--- config.mk ---
export PLATFORM = asap7
export DESIGN_NAME = lsu_mem_ctrl
export DESIGN_NICKNAME = d
export VERILOG_FILES = /design/src/rtl/lsu_mem_ctrl.sv
export SDC_FILE = /design/constraint.sdc
export NUM_CORES = 1
export LEC_CHECK = 0
export BUFFER_PORTS_ARGS = -buffer_cell BUFx4_ASAP7_75t_R
export CORE_ASPECT_RATIO = 1.1
export CORE_UTILIZATION = 32
export CORNER = BC
export CTS_CLUSTER_SIZE = 20
export DETAILED_ROUTE_END_ITERATION = 16
export PLACE_DENSITY_LB_ADDON = 0.15
export SLEW_MARGIN = 25
export SYNTH_ARGS = -nofsm -noshare
export SYNTH_HDL_FRONTEND = slang
export SYNTH_SLANG_ARGS = --single-unit
--- constraint.sdc ---
# times in ps, capacitances in fF
create_clock -name clk -period 280 [get_ports clk]
set_input_delay 56 -clock clk [delete_from_list [all_inputs] [get_ports clk]]
set_output_delay 56 -clock clk [all_outputs]
set_load 3 [all_outputs]
--- src/rtl/lsu_mem_ctrl.sv ---
// lsu_mem_ctrl: load/store sequencer between the MEM stage and a word-addressed,
// byte-masked data memory. One request in flight at a time; accesses that cross
// a word boundary take two memory cycles; faults complete without touching memory.
// All outputs are registered: the next-cycle value of every output is computed
// in the combinational block and loaded together with the state.
module lsu_mem_ctrl #(
   parameter int ADDR_WIDTH = 15,
   parameter int DATA_WIDTH = 32
) (
   input  logic                  clk,
   input  logic                  rst_n,
   input  logic                  req_valid,
   output logic                  req_ready,
   input  logic                  req_we,
   input  logic [1:0]            req_size,
   input  logic                  req_unsigned,
   input  logic [31:0]           req_addr,
   input  logic [DATA_WIDTH-1:0] req_wdata,
   output logic                  resp_valid,
   output logic                  resp_err,
   output logic [DATA_WIDTH-1:0] resp_rdata,
   output logic [ADDR_WIDTH-1:0] mem_addr,
   output logic [DATA_WIDTH-1:0] mem_wdata,
   output logic [3:0]            mem_wmask,
   output logic                  mem_we,
   input  logic [DATA_WIDTH-1:0] mem_rdata
);

   typedef enum logic [1:0] {IDLE, ACC0, ACC1, DONE} state_t;

   state_t                state_q, state_d;
   logic                  we_q, we_d;
   logic                  uns_q, uns_d;
   logic [2:0]            n_q, n_d;
   logic [1:0]            off_q, off_d;
   logic                  span_q, span_d;
   logic [ADDR_WIDTH-1:0] w0_q, w0_d;
   logic [31:0]           wdata_q, wdata_d;
   logic [31:0]           lo_q, lo_d;

   logic                  req_ready_q, req_ready_d;
   logic                  resp_valid_q, resp_valid_d;
   logic                  resp_err_q, resp_err_d;
   logic [31:0]           resp_rdata_q, resp_rdata_d;
   logic [ADDR_WIDTH-1:0] mem_addr_q, mem_addr_d;
   logic [31:0]           mem_wdata_q, mem_wdata_d;
   logic [3:0]            mem_wmask_q, mem_wmask_d;
   logic                  mem_we_q, mem_we_d;

   logic [2:0]            req_n;
   logic                  req_span;
   logic [ADDR_WIDTH-1:0] req_w0;
   logic                  req_oob;
   logic                  req_fault;

   // Byte-enable pattern for an access of n bytes starting at lane 0.
   function automatic logic [3:0] base_mask(input logic [2:0] n);
      case (n)
         3'd1:    base_mask = 4'b0001;
         3'd2:    base_mask = 4'b0011;
         default: base_mask = 4'b1111;
      endcase
   endfunction

   // Pick the addressed bytes out of the {hi,lo} word pair and extend to 32 bits.
   function automatic logic [31:0] extend_load(input logic [63:0] pair, input logic [1:0] off,
                                               input logic [2:0] n, input logic uns);
      logic [31:0] raw;
      raw = 32'(pair >> (8 * off));
      case (n)
         3'd1:    extend_load = {{24{~uns & raw[7]}}, raw[7:0]};
         3'd2:    extend_load = {{16{~uns & raw[15]}}, raw[15:0]};
         default: extend_load = raw;
      endcase
   endfunction

   // Decode the incoming request: size in bytes, word-crossing and fault checks.
   always_comb begin
      case (req_size)
         2'd0:    req_n = 3'd1;
         2'd1:    req_n = 3'd2;
         default: req_n = 3'd4;
      endcase
      req_span  = ({2'b00, req_addr[1:0]} + {1'b0, req_n}) > 4'd4;
      req_w0    = req_addr[ADDR_WIDTH+1:2];
      req_oob   = (req_addr >> (ADDR_WIDTH + 2)) != 32'd0;
      req_fault = (req_size == 2'd3) || req_oob ||
                  (req_span && (req_w0 == {ADDR_WIDTH{1'b1}}));
   end

   // Next state, captured request and next-cycle output values.
   always_comb begin
      state_d      = state_q;
      we_d         = we_q;
      uns_d        = uns_q;
      n_d          = n_q;
      off_d        = off_q;
      span_d       = span_q;
      w0_d         = w0_q;
      wdata_d      = wdata_q;
      lo_d         = lo_q;
      req_ready_d  = 1'b0;
      resp_valid_d = 1'b0;
      resp_err_d   = 1'b0;
      resp_rdata_d = 32'd0;
      mem_addr_d   = mem_addr_q;
      mem_wdata_d  = mem_wdata_q;
      mem_wmask_d  = 4'b0000;
      mem_we_d     = 1'b0;
      case (state_q)
         IDLE: begin
            if (req_valid) begin
               we_d    = req_we;
               uns_d   = req_unsigned;
               n_d     = req_n;
               off_d   = req_addr[1:0];
               span_d  = req_span;
               w0_d    = req_w0;
               wdata_d = req_wdata;
               if (req_fault) begin
                  state_d      = DONE;
                  resp_valid_d = 1'b1;
                  resp_err_d   = 1'b1;
               end else begin
                  state_d    = ACC0;
                  mem_addr_d = req_w0;
                  if (req_we) begin
                     mem_we_d    = 1'b1;
                     mem_wmask_d = base_mask(req_n) << req_addr[1:0];
                     mem_wdata_d = req_wdata << (8 * req_addr[1:0]);
                  end
               end
            end else begin
               req_ready_d = 1'b1;
            end
         end
         ACC0: begin
            if (span_q) begin
               state_d    = ACC1;
               lo_d       = mem_rdata;
               mem_addr_d = w0_q + ADDR_WIDTH'(1);
               if (we_q) begin
                  mem_we_d    = 1'b1;
                  mem_wmask_d = base_mask(n_q) >> (3'd4 - {1'b0, off_q});
                  mem_wdata_d = wdata_q >> (8 * (3'd4 - {1'b0, off_q}));
               end
            end else begin
               state_d      = DONE;
               resp_valid_d = 1'b1;
               resp_rdata_d = we_q ? 32'd0 : extend_load({32'd0, mem_rdata}, off_q, n_q, uns_q);
            end
         end
         ACC1: begin
            state_d      = DONE;
            resp_valid_d = 1'b1;
            resp_rdata_d = we_q ? 32'd0 : extend_load({mem_rdata, lo_q}, off_q, n_q, uns_q);
         end
         default: begin
            state_d     = IDLE;
            req_ready_d = 1'b1;
         end
      endcase
   end

   // State and output registers; reset abandons any access in flight.
   always_ff @(posedge clk or negedge rst_n) begin
      if (!rst_n) begin
         state_q      <= IDLE;
         we_q         <= 1'b0;
         uns_q        <= 1'b0;
         n_q          <= 3'd0;
         off_q        <= 2'd0;
         span_q       <= 1'b0;
         w0_q         <= '0;
         wdata_q      <= 32'd0;
         lo_q         <= 32'd0;
         req_ready_q  <= 1'b1;
         resp_valid_q <= 1'b0;
         resp_err_q   <= 1'b0;
         resp_rdata_q <= 32'd0;
         mem_addr_q   <= '0;
         mem_wdata_q  <= 32'd0;
         mem_wmask_q  <= 4'b0000;
         mem_we_q     <= 1'b0;
      end else begin
         state_q      <= state_d;
         we_q         <= we_d;
         uns_q        <= uns_d;
         n_q          <= n_d;
         off_q        <= off_d;
         span_q       <= span_d;
         w0_q         <= w0_d;
         wdata_q      <= wdata_d;
         lo_q         <= lo_d;
         req_ready_q  <= req_ready_d;
         resp_valid_q <= resp_valid_d;
         resp_err_q   <= resp_err_d;
         resp_rdata_q <= resp_rdata_d;
         mem_addr_q   <= mem_addr_d;
         mem_wdata_q  <= mem_wdata_d;
         mem_wmask_q  <= mem_wmask_d;
         mem_we_q     <= mem_we_d;
      end
   end

   assign req_ready  = req_ready_q;
   assign resp_valid = resp_valid_q;
   assign resp_err   = resp_err_q;
   assign resp_rdata = resp_rdata_q;
   assign mem_addr   = mem_addr_q;
   assign mem_wdata  = mem_wdata_q;
   assign mem_wmask  = mem_wmask_q;
   assign mem_we     = mem_we_q;

endmodule

==> results of run 1 <==
critical path, cell delays in order (launching register included):
cell and delay, ps:
DFFASRHQNx1 52, BUFx6f 27, BUFx6f 22, OR2x2 31, OA211x2 25, INVx1 6, OA211x2 19, AO21x1 15
AO21x1 16
sequential cells by signal (all words and copies together) (netlist names):
register,flops
resp_err,1
we_q,1
mem_wmask,4
w0_q,15
n_q,3
mem_wdata,32
wdata_q,24
off_q,2
span_q,1
resp_valid,1
uns_q,1
resp_rdata,32
state_q,2
mem_addr,15
req_ready,1
lo_q,32
mem_we,1
cell families (layout without fill, tap and decap cells):
group / after synthesis / count (layout) / synth area share
buffers and inverters: 229 / 403 / 0.0893
and+or+nand+nor: 320 / 320 / 0.193
DFF: 168 / 168 / 0.431
other: 1 / 168 / 0.000296
xor gates and xnor gates: 9 / 9 / 0.00996
AOI/OAI and AO/OA: 390 / 390 / 0.277
Yosys cell counts (2+ instances only):
master and count:
AO22x1 25, AND3x1 19, OA21x2 30, NAND2x1 54
OR3x1 31, AO222x2 8, OA222x2 7, XOR2x2 2
DFFASRHQNx1 168, OR4x1 14, BUFx6f 4, AO21x1 197
OR2x2 23, XNOR2x2 5, BUFx2 66, NOR2x1 50
XNOR2x1 2, OAI21x1 13, BUFx3 12, OA211x2 48
AND2x2 120, AOI21x1 22, AO32x1 28, AND4x1 4
OAI22x1 4, AO221x1 5, INVx1 143
power by group:
part | internal [mW] | switching (mW)
combinational | 1.61 | 1.53
clock | 0.626 | 0.421
sequential | 1.46 | 0.295
total | 3.70 | 2.24
routing by layer:
metal / GRT usage / vias to the layer above
M2: 0.221 / 6591
M6: 0 / 0
M5: 0.0258 / 0
M3: 0.166 / 733
M7: 0 / -
M4: 0.0260 / 117
M1: - / 4292
through the flow:
| step | worst slack (ps) | power, mW | hold slack, ps | util |
|---|---|---|---|---|
| 2_1_floorplan | 53.6 | 4.20 | 30.2 | - |
| 3_3_place_gp | 25.2 | 4.91 | 38.3 | 0.384 |
| 3_5_place_dp | 23.6 | 4.92 | 38.2 | 0.384 |
| 4_1_cts | 31.6 | 5.97 | 9.67 | 0.399 |
| 5_1_grt | 20.3 | 6.16 | 5.40 | 0.399 |
| 6_report | 21.3 | 5.95 | 4.14 | 0.399 |
final timing paths:
kind,startpoint,end,slack [ps]
max in group asynchronous,rst_n,mem_wdata[24],170
min,rst_n,lo_q[26],4
max reg2reg,off_q[0],resp_rdata[9],21
min in group clk,req_addr[4],w0_q[2],13
max,off_q[0],resp_rdata[9],21
min reg2reg,mem_wdata[26],mem_wdata[26],38
cell type report:
cell class,instances,area [um^2],area share
multi-input cells,719,71.0,0.388
flip-flops and latches,168,63.7,0.348
repair buffers,226,23.0,0.126
tie cells,168,7.35,0.0401
inverters,145,6.39,0.0349
clock buffers,20,5.89,0.0322
well taps,166,4.84,0.0264
clock inverters,12,1.06,0.00581
==> flow_metrics.py, run 1 <==
metrics = {
    "hold_path": {
        "hold_path.class": "input port to asynchronous set/reset pin",
    },
    "routing": {
        "num_vias": 11700,
        "post_drt_wl_per_cell_um": 2.53,
        "drt-initial-drc-count": 289,
        "via_per_inst": 7.22,
        "totalWireLength_um": 4110,
        "wl_m3_um": 1880,
        "drc_errors": 0,
        "drtAntennaViolNets": 0,
        "top_layer": "M5",
        "drt-m2-wl_um": 1740,
        "firstDrtPassIters": 4,
        "m4WireLength_um": 357,
    },
    "synthesis": {
        "synthesis.area_um2": 148,
        "synth_area_per_cell_um2": 0.132,
        "yosys.area.top_type_share": 0.431,
        "synth.distinct_cells": 40,
        "ys_seq_area_frac": 0.431,
        "ys.flop_type": "DFFASRHQNx1",
        "yosysWarnings": 1,
        "synth_area_leaders": "DFFASRHQNx1 43%, AO21x1 12%, AND2x2 7.1%",
        "synth_largest_area_cell": "DFFASRHQNx1",
        "synthCells": 1117,
        "async_reset_ff_frac": 1.00,
        "ys_ff_latch": 168,
    },
    "grt": {
        "grt-ovfl-total": 0,
        "grt_max_degree": 56,
        "grt_pass1_wl_um": 6140,
        "track_usage": 0.0892,
        "grt_pass1_vias": 10300,
    },
    "floorplanning": {
        "core_um2": 459,
        "die_w_um": 22.5,
        "placementRows": 83,
        "dieArea_um2": 552,
        "die_h_um": 24.5,
        "initial_core_util": 0.323,
        "pin_count": 190,
    },
    "sta": {
        "fmax_ghz": 3.87,
        "setup_tns_ps": 0,
        "finalCritPeriodShare": 0.924,
        "hold_violations": 0,
        "setup_viol": 0,
        "finalMaxSlewViolations": 0,
        "tightest_slew_ps": 164,
        "skew_ps": 4.97,
        "relSlewSlack": 0.488,
        "rsz0062_at_grt": "false",
        "fin_crit_ps": 259,
    },
    "worst_setup_path": {
        "arrival_ps": 303,
        "crit_type": "flip-flop to flip-flop",
        "end_kind": "flip-flop",
        "ff2ff_path_depth": 8,
        "worst-path-max-fanout": 48,
        "required_ps": 324,
        "critPathLaunchType": "flip-flop",
    },
    "clock_tree": {
        "htree_num_levels": 4,
        "cts_tree": "done",
        "hold_buffers": 0,
        "cts_setup_buffers": 0,
        "clkTransAtPathRegs_ps": 12,
        "clock_latency_ps": 62,
        "cts_resized": 0,
        "clk_path_buf_depth": 2,
        "root_buffer": "BUFx8",
        "cts.sinks": 168,
        "cts_buffers": 17,
    },
    "place": {
        "postPlaceCellArea_um2": 176,
        "numPortBuffers": 189,
        "gp_congestion": 0.566,
        "hpwlAfterDp_um": 3000,
        "dp.cells": 1592,
    },
    "cells_and_area": {
        "final_common_cell": "AO21x1",
        "syn_to_final_growth_pct": 23.9,
        "finalInstanceArea_um2": 183,
        "drive_gt1_frac": 0.348,
        "fin_nets": 1548,
        "fin_cells": 1624,
        "antennaDiodeCount": 0,
        "fill_cells": 2366,
        "layout_common_cells": "197 x AO21x1, 189 x BUFx4, 168 x DFFASRHQNx1, 168 x TIEHIx1, 143 x INVx1",
    },
    "flow_run": {
        "drv_cap": 0,
    },
    "power": {
        "peakVddDrop_mv": 9.60,
        "cellLeakagePower_nw": 97.7,
        "p_per_area_mw_per_mm2": 32500,
    },
    "run_status": {
        "outcome": "finished clean",
    },
}
No activity file was read; power rests on OpenSTA's default activity.
==> run 2, diff against run 1 <==
CORE_UTILIZATION = 36   (was 32)
PLACE_DENSITY_LB_ADDON = 0.2   (was 0.15)
==> flow_metrics.py, run 2 (synthesized netlist as in run 1, its figures left out) <==
metrics = {
    "run_status": {
        "outcome": "finished clean",
    },
    "routing": {
        "drt-m2-wl_um": 1590,
        "drtAntennaViolNets": 0,
        "num_vias": 11600,
        "totalWireLength_um": 3910,
        "drc_errors": 0,
        "post_drt_wl_per_cell_um": 2.43,
        "via_per_inst": 7.20,
        "drt-initial-drc-count": 297,
        "m4WireLength_um": 374,
        "wl_m3_um": 1820,
        "firstDrtPassIters": 4,
    },
    "clock_tree": {
        "cts.sinks": 168,
        "clkTransAtPathRegs_ps": 13,
        "root_buffer": "BUFx4",
        "cts_buffers": 17,
        "clk_path_buf_depth": 2,
        "htree_num_levels": 4,
        "cts_resized": 0,
        "hold_buffers": 0,
        "cts_setup_buffers": 0,
        "clock_latency_ps": 64,
        "cts_tree": "done",
    },
    "worst_setup_path": {
        "r2r_start": "off_q[0]",
        "arrival_ps": 310,
        "crit_type": "flip-flop to flip-flop",
        "ff2ff_path_depth": 6,
        "critPathLaunchType": "flip-flop",
        "cp-startpoint": "off_q[0]",
        "worst-path-max-fanout": 16,
        "end_kind": "flip-flop",
        "required_ps": 337,
    },
    "cells_and_area": {
        "layout.area.seq_um2": 63.7,
        "multi_input_area_um2": 71.0,
        "antennaDiodeCount": 0,
        "fin_nets": 1544,
        "final_common_cell": "AO21x1",
        "drive_gt1_frac": 0.346,
        "syn_to_final_growth_pct": 22.2,
        "layout_common_cells": "197 x AO21x1, 190 x BUFx4, 168 x DFFASRHQNx1, 168 x TIEHIx1, 143 x INVx1",
        "fill_cells": 2186,
    },
    "place": {
        "gp_congestion": 0.570,
        "post-place-ws_ps": 25.9,
        "hpwlAfterDp_um": 2900,
        "numPortBuffers": 189,
    },
    "hold_path": {
        "min_path_cells": 2,
        "hold_path.class": "input port to flip-flop",
        "min-delay-start": "mem_rdata[19]",
    },
    "sta": {
        "fin_crit_ps": 252,
        "setup_viol": 0,
        "fmax_ghz": 3.96,
        "hold_violations": 0,
        "finalMaxSlewViolations": 0,
        "relSlewSlack": 0.572,
        "layout_setup_ws_ps": 27.7,
        "skew_ps": 4.21,
        "setup_tns_ps": 0,
        "tightest_slew_ps": 137,
        "finalCritPeriodShare": 0.901,
        "rsz0062_at_grt": "false",
    },
    "floorplanning": {
        "die_w_um": 21.3,
        "pin_count": 190,
        "dieArea_um2": 496,
        "die_h_um": 23.3,
        "core_um2": 406,
        "placementRows": 78,
        "initial_core_util": 0.364,
    },
    "grt": {
        "grt_pass1_wl_um": 5890,
        "grt_max_degree": 56,
        "grt-ovfl-total": 0,
        "grt_pass1_vias": 10300,
        "track_usage": 0.0954,
    },
    "power": {
        "peakVddDrop_mv": 7.44,
        "p_per_area_mw_per_mm2": 31600,
        "cellLeakagePower_nw": 95.2,
    },
    "flow_run": {
        "drv_cap": 0,
    },
}
run 2: layout make-up:
cell class / count / area share
Tie cell: 168 / 0.0407
Inverter: 145 / 0.0353
Timing Repair Buffer: 222 / 0.125
Tap cell: 156 / 0.0252
Clock inverter: 5 / 0.00218
Clock buffer: 26 / 0.0266
Multi-Input combinational cell: 719 / 0.393
Sequential cell: 168 / 0.352
run 2: path summary, 6_finish.rpt:
| path | end | slack [ps] |
|---|---|---|
| setup reg to reg | resp_rdata[17] | 28 |
| setup / recovery | resp_rdata[17] | 28 |
| hold / removal | lo_q[19] | 10 |
| min in group asynchronous | mem_wmask[3] | 10 |
| max in group asynchronous | resp_rdata[16] | 195 |
| hold reg to reg | mem_wdata[29] | 39 |
run 2: metal layers:
metal,share of wire,track usage
M2,0.41,0.232
M3,0.46,0.182
M4,0.096,0.0288
M5,0.032,0.0270
M6,0,0
M7,0,0
run 2: per-stage QoR:
stage                     power (mW)  hold slack, ps  utilization  std cells  instance area (um^2)
final                           5.70            9.63        0.445       1609                   181
after global placement          4.89            38.7        0.432       1578                   175
after CTS                       5.72            1.17        0.445       1609                   181
after global routing            5.91            4.56        0.445       1609                   181
after floorplan                 4.20            30.2            -       1284                   155
after detailed placement        4.90            38.2        0.432       1578                   175
run 2: critical path, stage by stage (launching register included):
cell and delay (ps):
DFFASRHQNx1 64, BUFx3 29, AND2x2 24, AO22x1 23, AO32x1 52, AO21x1 25, AO32x1 23
run 2: where the power goes:
part	switching (mW)	internal (mW)
registers	0.300	1.46
logic	1.51	1.61
clock network	0.341	0.480
total	2.15	3.55
==> run 3, diff against run 2 <==
CTS_BUF_LIST = BUFx8_ASAP7_75t_R   (was default)
GPL_ROUTABILITY_DRIVEN = 0   (was default)
==> flow_metrics.py, run 3 (synthesized netlist as in run 1, its figures left out) <==
metrics = {
    "run_status": {
        "outcome": "finished clean",
    },
    "floorplanning": {
        "die_w_um": 21.3,
        "pin_count": 190,
        "initial_core_util": 0.364,
        "dieArea_um2": 496,
        "core_um2": 406,
        "die_h_um": 23.3,
        "placementRows": 78,
    },
    "clock_tree": {
        "clkTransAtPathRegs_ps": 14,
        "cts_setup_buffers": 0,
        "cts_tree": "done",
        "cts_buffers": 17,
        "clk_path_buf_depth": 2,
        "cts_resized": 0,
        "clock_latency_ps": 50,
        "hold_buffers": 0,
        "cts.sinks": 168,
        "htree_num_levels": 4,
        "root_buffer": "BUFx8",
    },
    "cells_and_area": {
        "antennaDiodeCount": 0,
        "fill_cells": 2198,
        "drive_gt1_frac": 0.344,
        "fin_nets": 1544,
        "multi_input_area_um2": 71.0,
        "layout.area.seq_um2": 63.7,
        "final_common_cell": "AO21x1",
        "layout_common_cells": "197 x AO21x1, 189 x BUFx4, 168 x DFFASRHQNx1, 168 x TIEHIx1, 146 x INVx1",
        "syn_to_final_growth_pct": 21.5,
    },
    "place": {
        "hpwlAfterDp_um": 2900,
        "numPortBuffers": 189,
        "post-place-ws_ps": 25.9,
    },
    "worst_setup_path": {
        "crit_type": "flip-flop to flip-flop",
        "end_kind": "flip-flop",
        "arrival_ps": 287,
        "worst-path-max-fanout": 39,
        "crit_chain": "BUFx3 > BUFx6f > OR2x2 > OA211x2 > INVx1 > OA211x2 > AO21x1 > AO21x1",
        "crit_slowest_cell": "DFFASRHQNx1",
        "critPathLaunchType": "flip-flop",
        "reg2reg_slack_ps": 29,
        "required_ps": 315,
        "max_stage_delay_ps": 64,
    },
    "grt": {
        "grt_pass1_vias": 10300,
        "track_usage": 0.0954,
        "grt_max_degree": 56,
        "grt_pass1_wl_um": 5900,
        "grt-ovfl-total": 0,
    },
    "routing": {
        "drt-initial-drc-count": 316,
        "firstDrtPassIters": 4,
        "num_vias": 11500,
        "via_per_inst": 7.15,
        "drtAntennaViolNets": 0,
        "totalWireLength_um": 3900,
        "drc_errors": 0,
        "post_drt_wl_per_cell_um": 2.43,
    },
    "sta": {
        "relSlewSlack": 0.586,
        "skew_ps": 3.86,
        "finalCritPeriodShare": 0.898,
        "fmax_ghz": 3.98,
        "tightest_slew_ps": 133,
        "fin_crit_ps": 251,
        "finalMaxSlewViolations": 0,
        "setup_viol": 0,
        "rsz0062_at_grt": "false",
        "setup_tns_ps": 0,
        "hold_violations": 0,
        "layout_setup_ws_ps": 28.6,
    },
    "power": {
        "p_per_area_mw_per_mm2": 30900,
        "peakVddDrop_mv": 7.69,
        "cellLeakagePower_nw": 93.9,
    },
    "hold_path": {
        "hold_path.class": "input port to asynchronous set/reset pin",
    },
    "flow_run": {
        "drv_cap": 0,
    },
}
-- run 3: cell types whose count changed in the layout (fill, tap and decap cells not counted), sizes merged --
cell	before	now
BUF	248	242
INV	150	156
-- run 3: stage by stage --
stage / total power [mW] / std cells / cell area, um^2 / utilization / hold WS [ps]
after floorplan: 4.20 / 1284 / 155 / - / 30.2
after global placement: 4.89 / 1578 / 175 / 0.432 / 38.7
after detailed placement: 4.90 / 1578 / 175 / 0.432 / 38.2
after CTS: 5.56 / 1609 / 180 / 0.443 / 18.1
after global routing: 5.75 / 1609 / 180 / 0.443 / 20.0
final: 5.54 / 1609 / 180 / 0.443 / 22.9
-- run 3: layout make-up --
type	count	area share
Timing Repair Buffer	222	0.125
Tie cell	168	0.0409
Tap cell	156	0.0253
Clock buffer	20	0.0195
Inverter	145	0.0355
Multi-Input combinational cell	719	0.395
Sequential cell	168	0.354
Clock inverter	11	0.00389
-- run 3: path summary, 6_finish.rpt --
path | startpoint | end | cells past startpoint
setup / recovery | off_q[0] | resp_rdata[11] | 8
hold / removal | rst_n | wdata_q[30] | 1
setup reg to reg | off_q[0] | resp_rdata[11] | 8
hold reg to reg | mem_wdata[29] | mem_wdata[29] | 1
max in group asynchronous | rst_n | resp_rdata[19] | 2
min in group clk | req_unsigned | uns_q | 2
-- run 3: power by group --
part | internal, mW | leakage (nW) | switching [mW]
clock network | 0.336 | 3.47 | 0.329
logic | 1.61 | 71.7 | 1.51
registers | 1.46 | 18.8 | 0.299
-- run 3: worst max-delay path: cells and delay by family (launching register included) --
kind | cells | cell delay, ps
flops | 1 | 64
simple gates | 1 | 28
buf+inv | 3 | 55
compound gates | 4 | 71
-- run 3: routing by layer --
layer,wire [um],share of wire,vias up,GRT usage
M2,1590,0.41,6388,0.233
M1,-,-,4283,-
M6,0,0,2,0
M4,368,0.094,120,0.0277
M7,1,0.00026,-,0
M3,1810,0.46,717,0.182
M5,127,0.033,2,0.0272
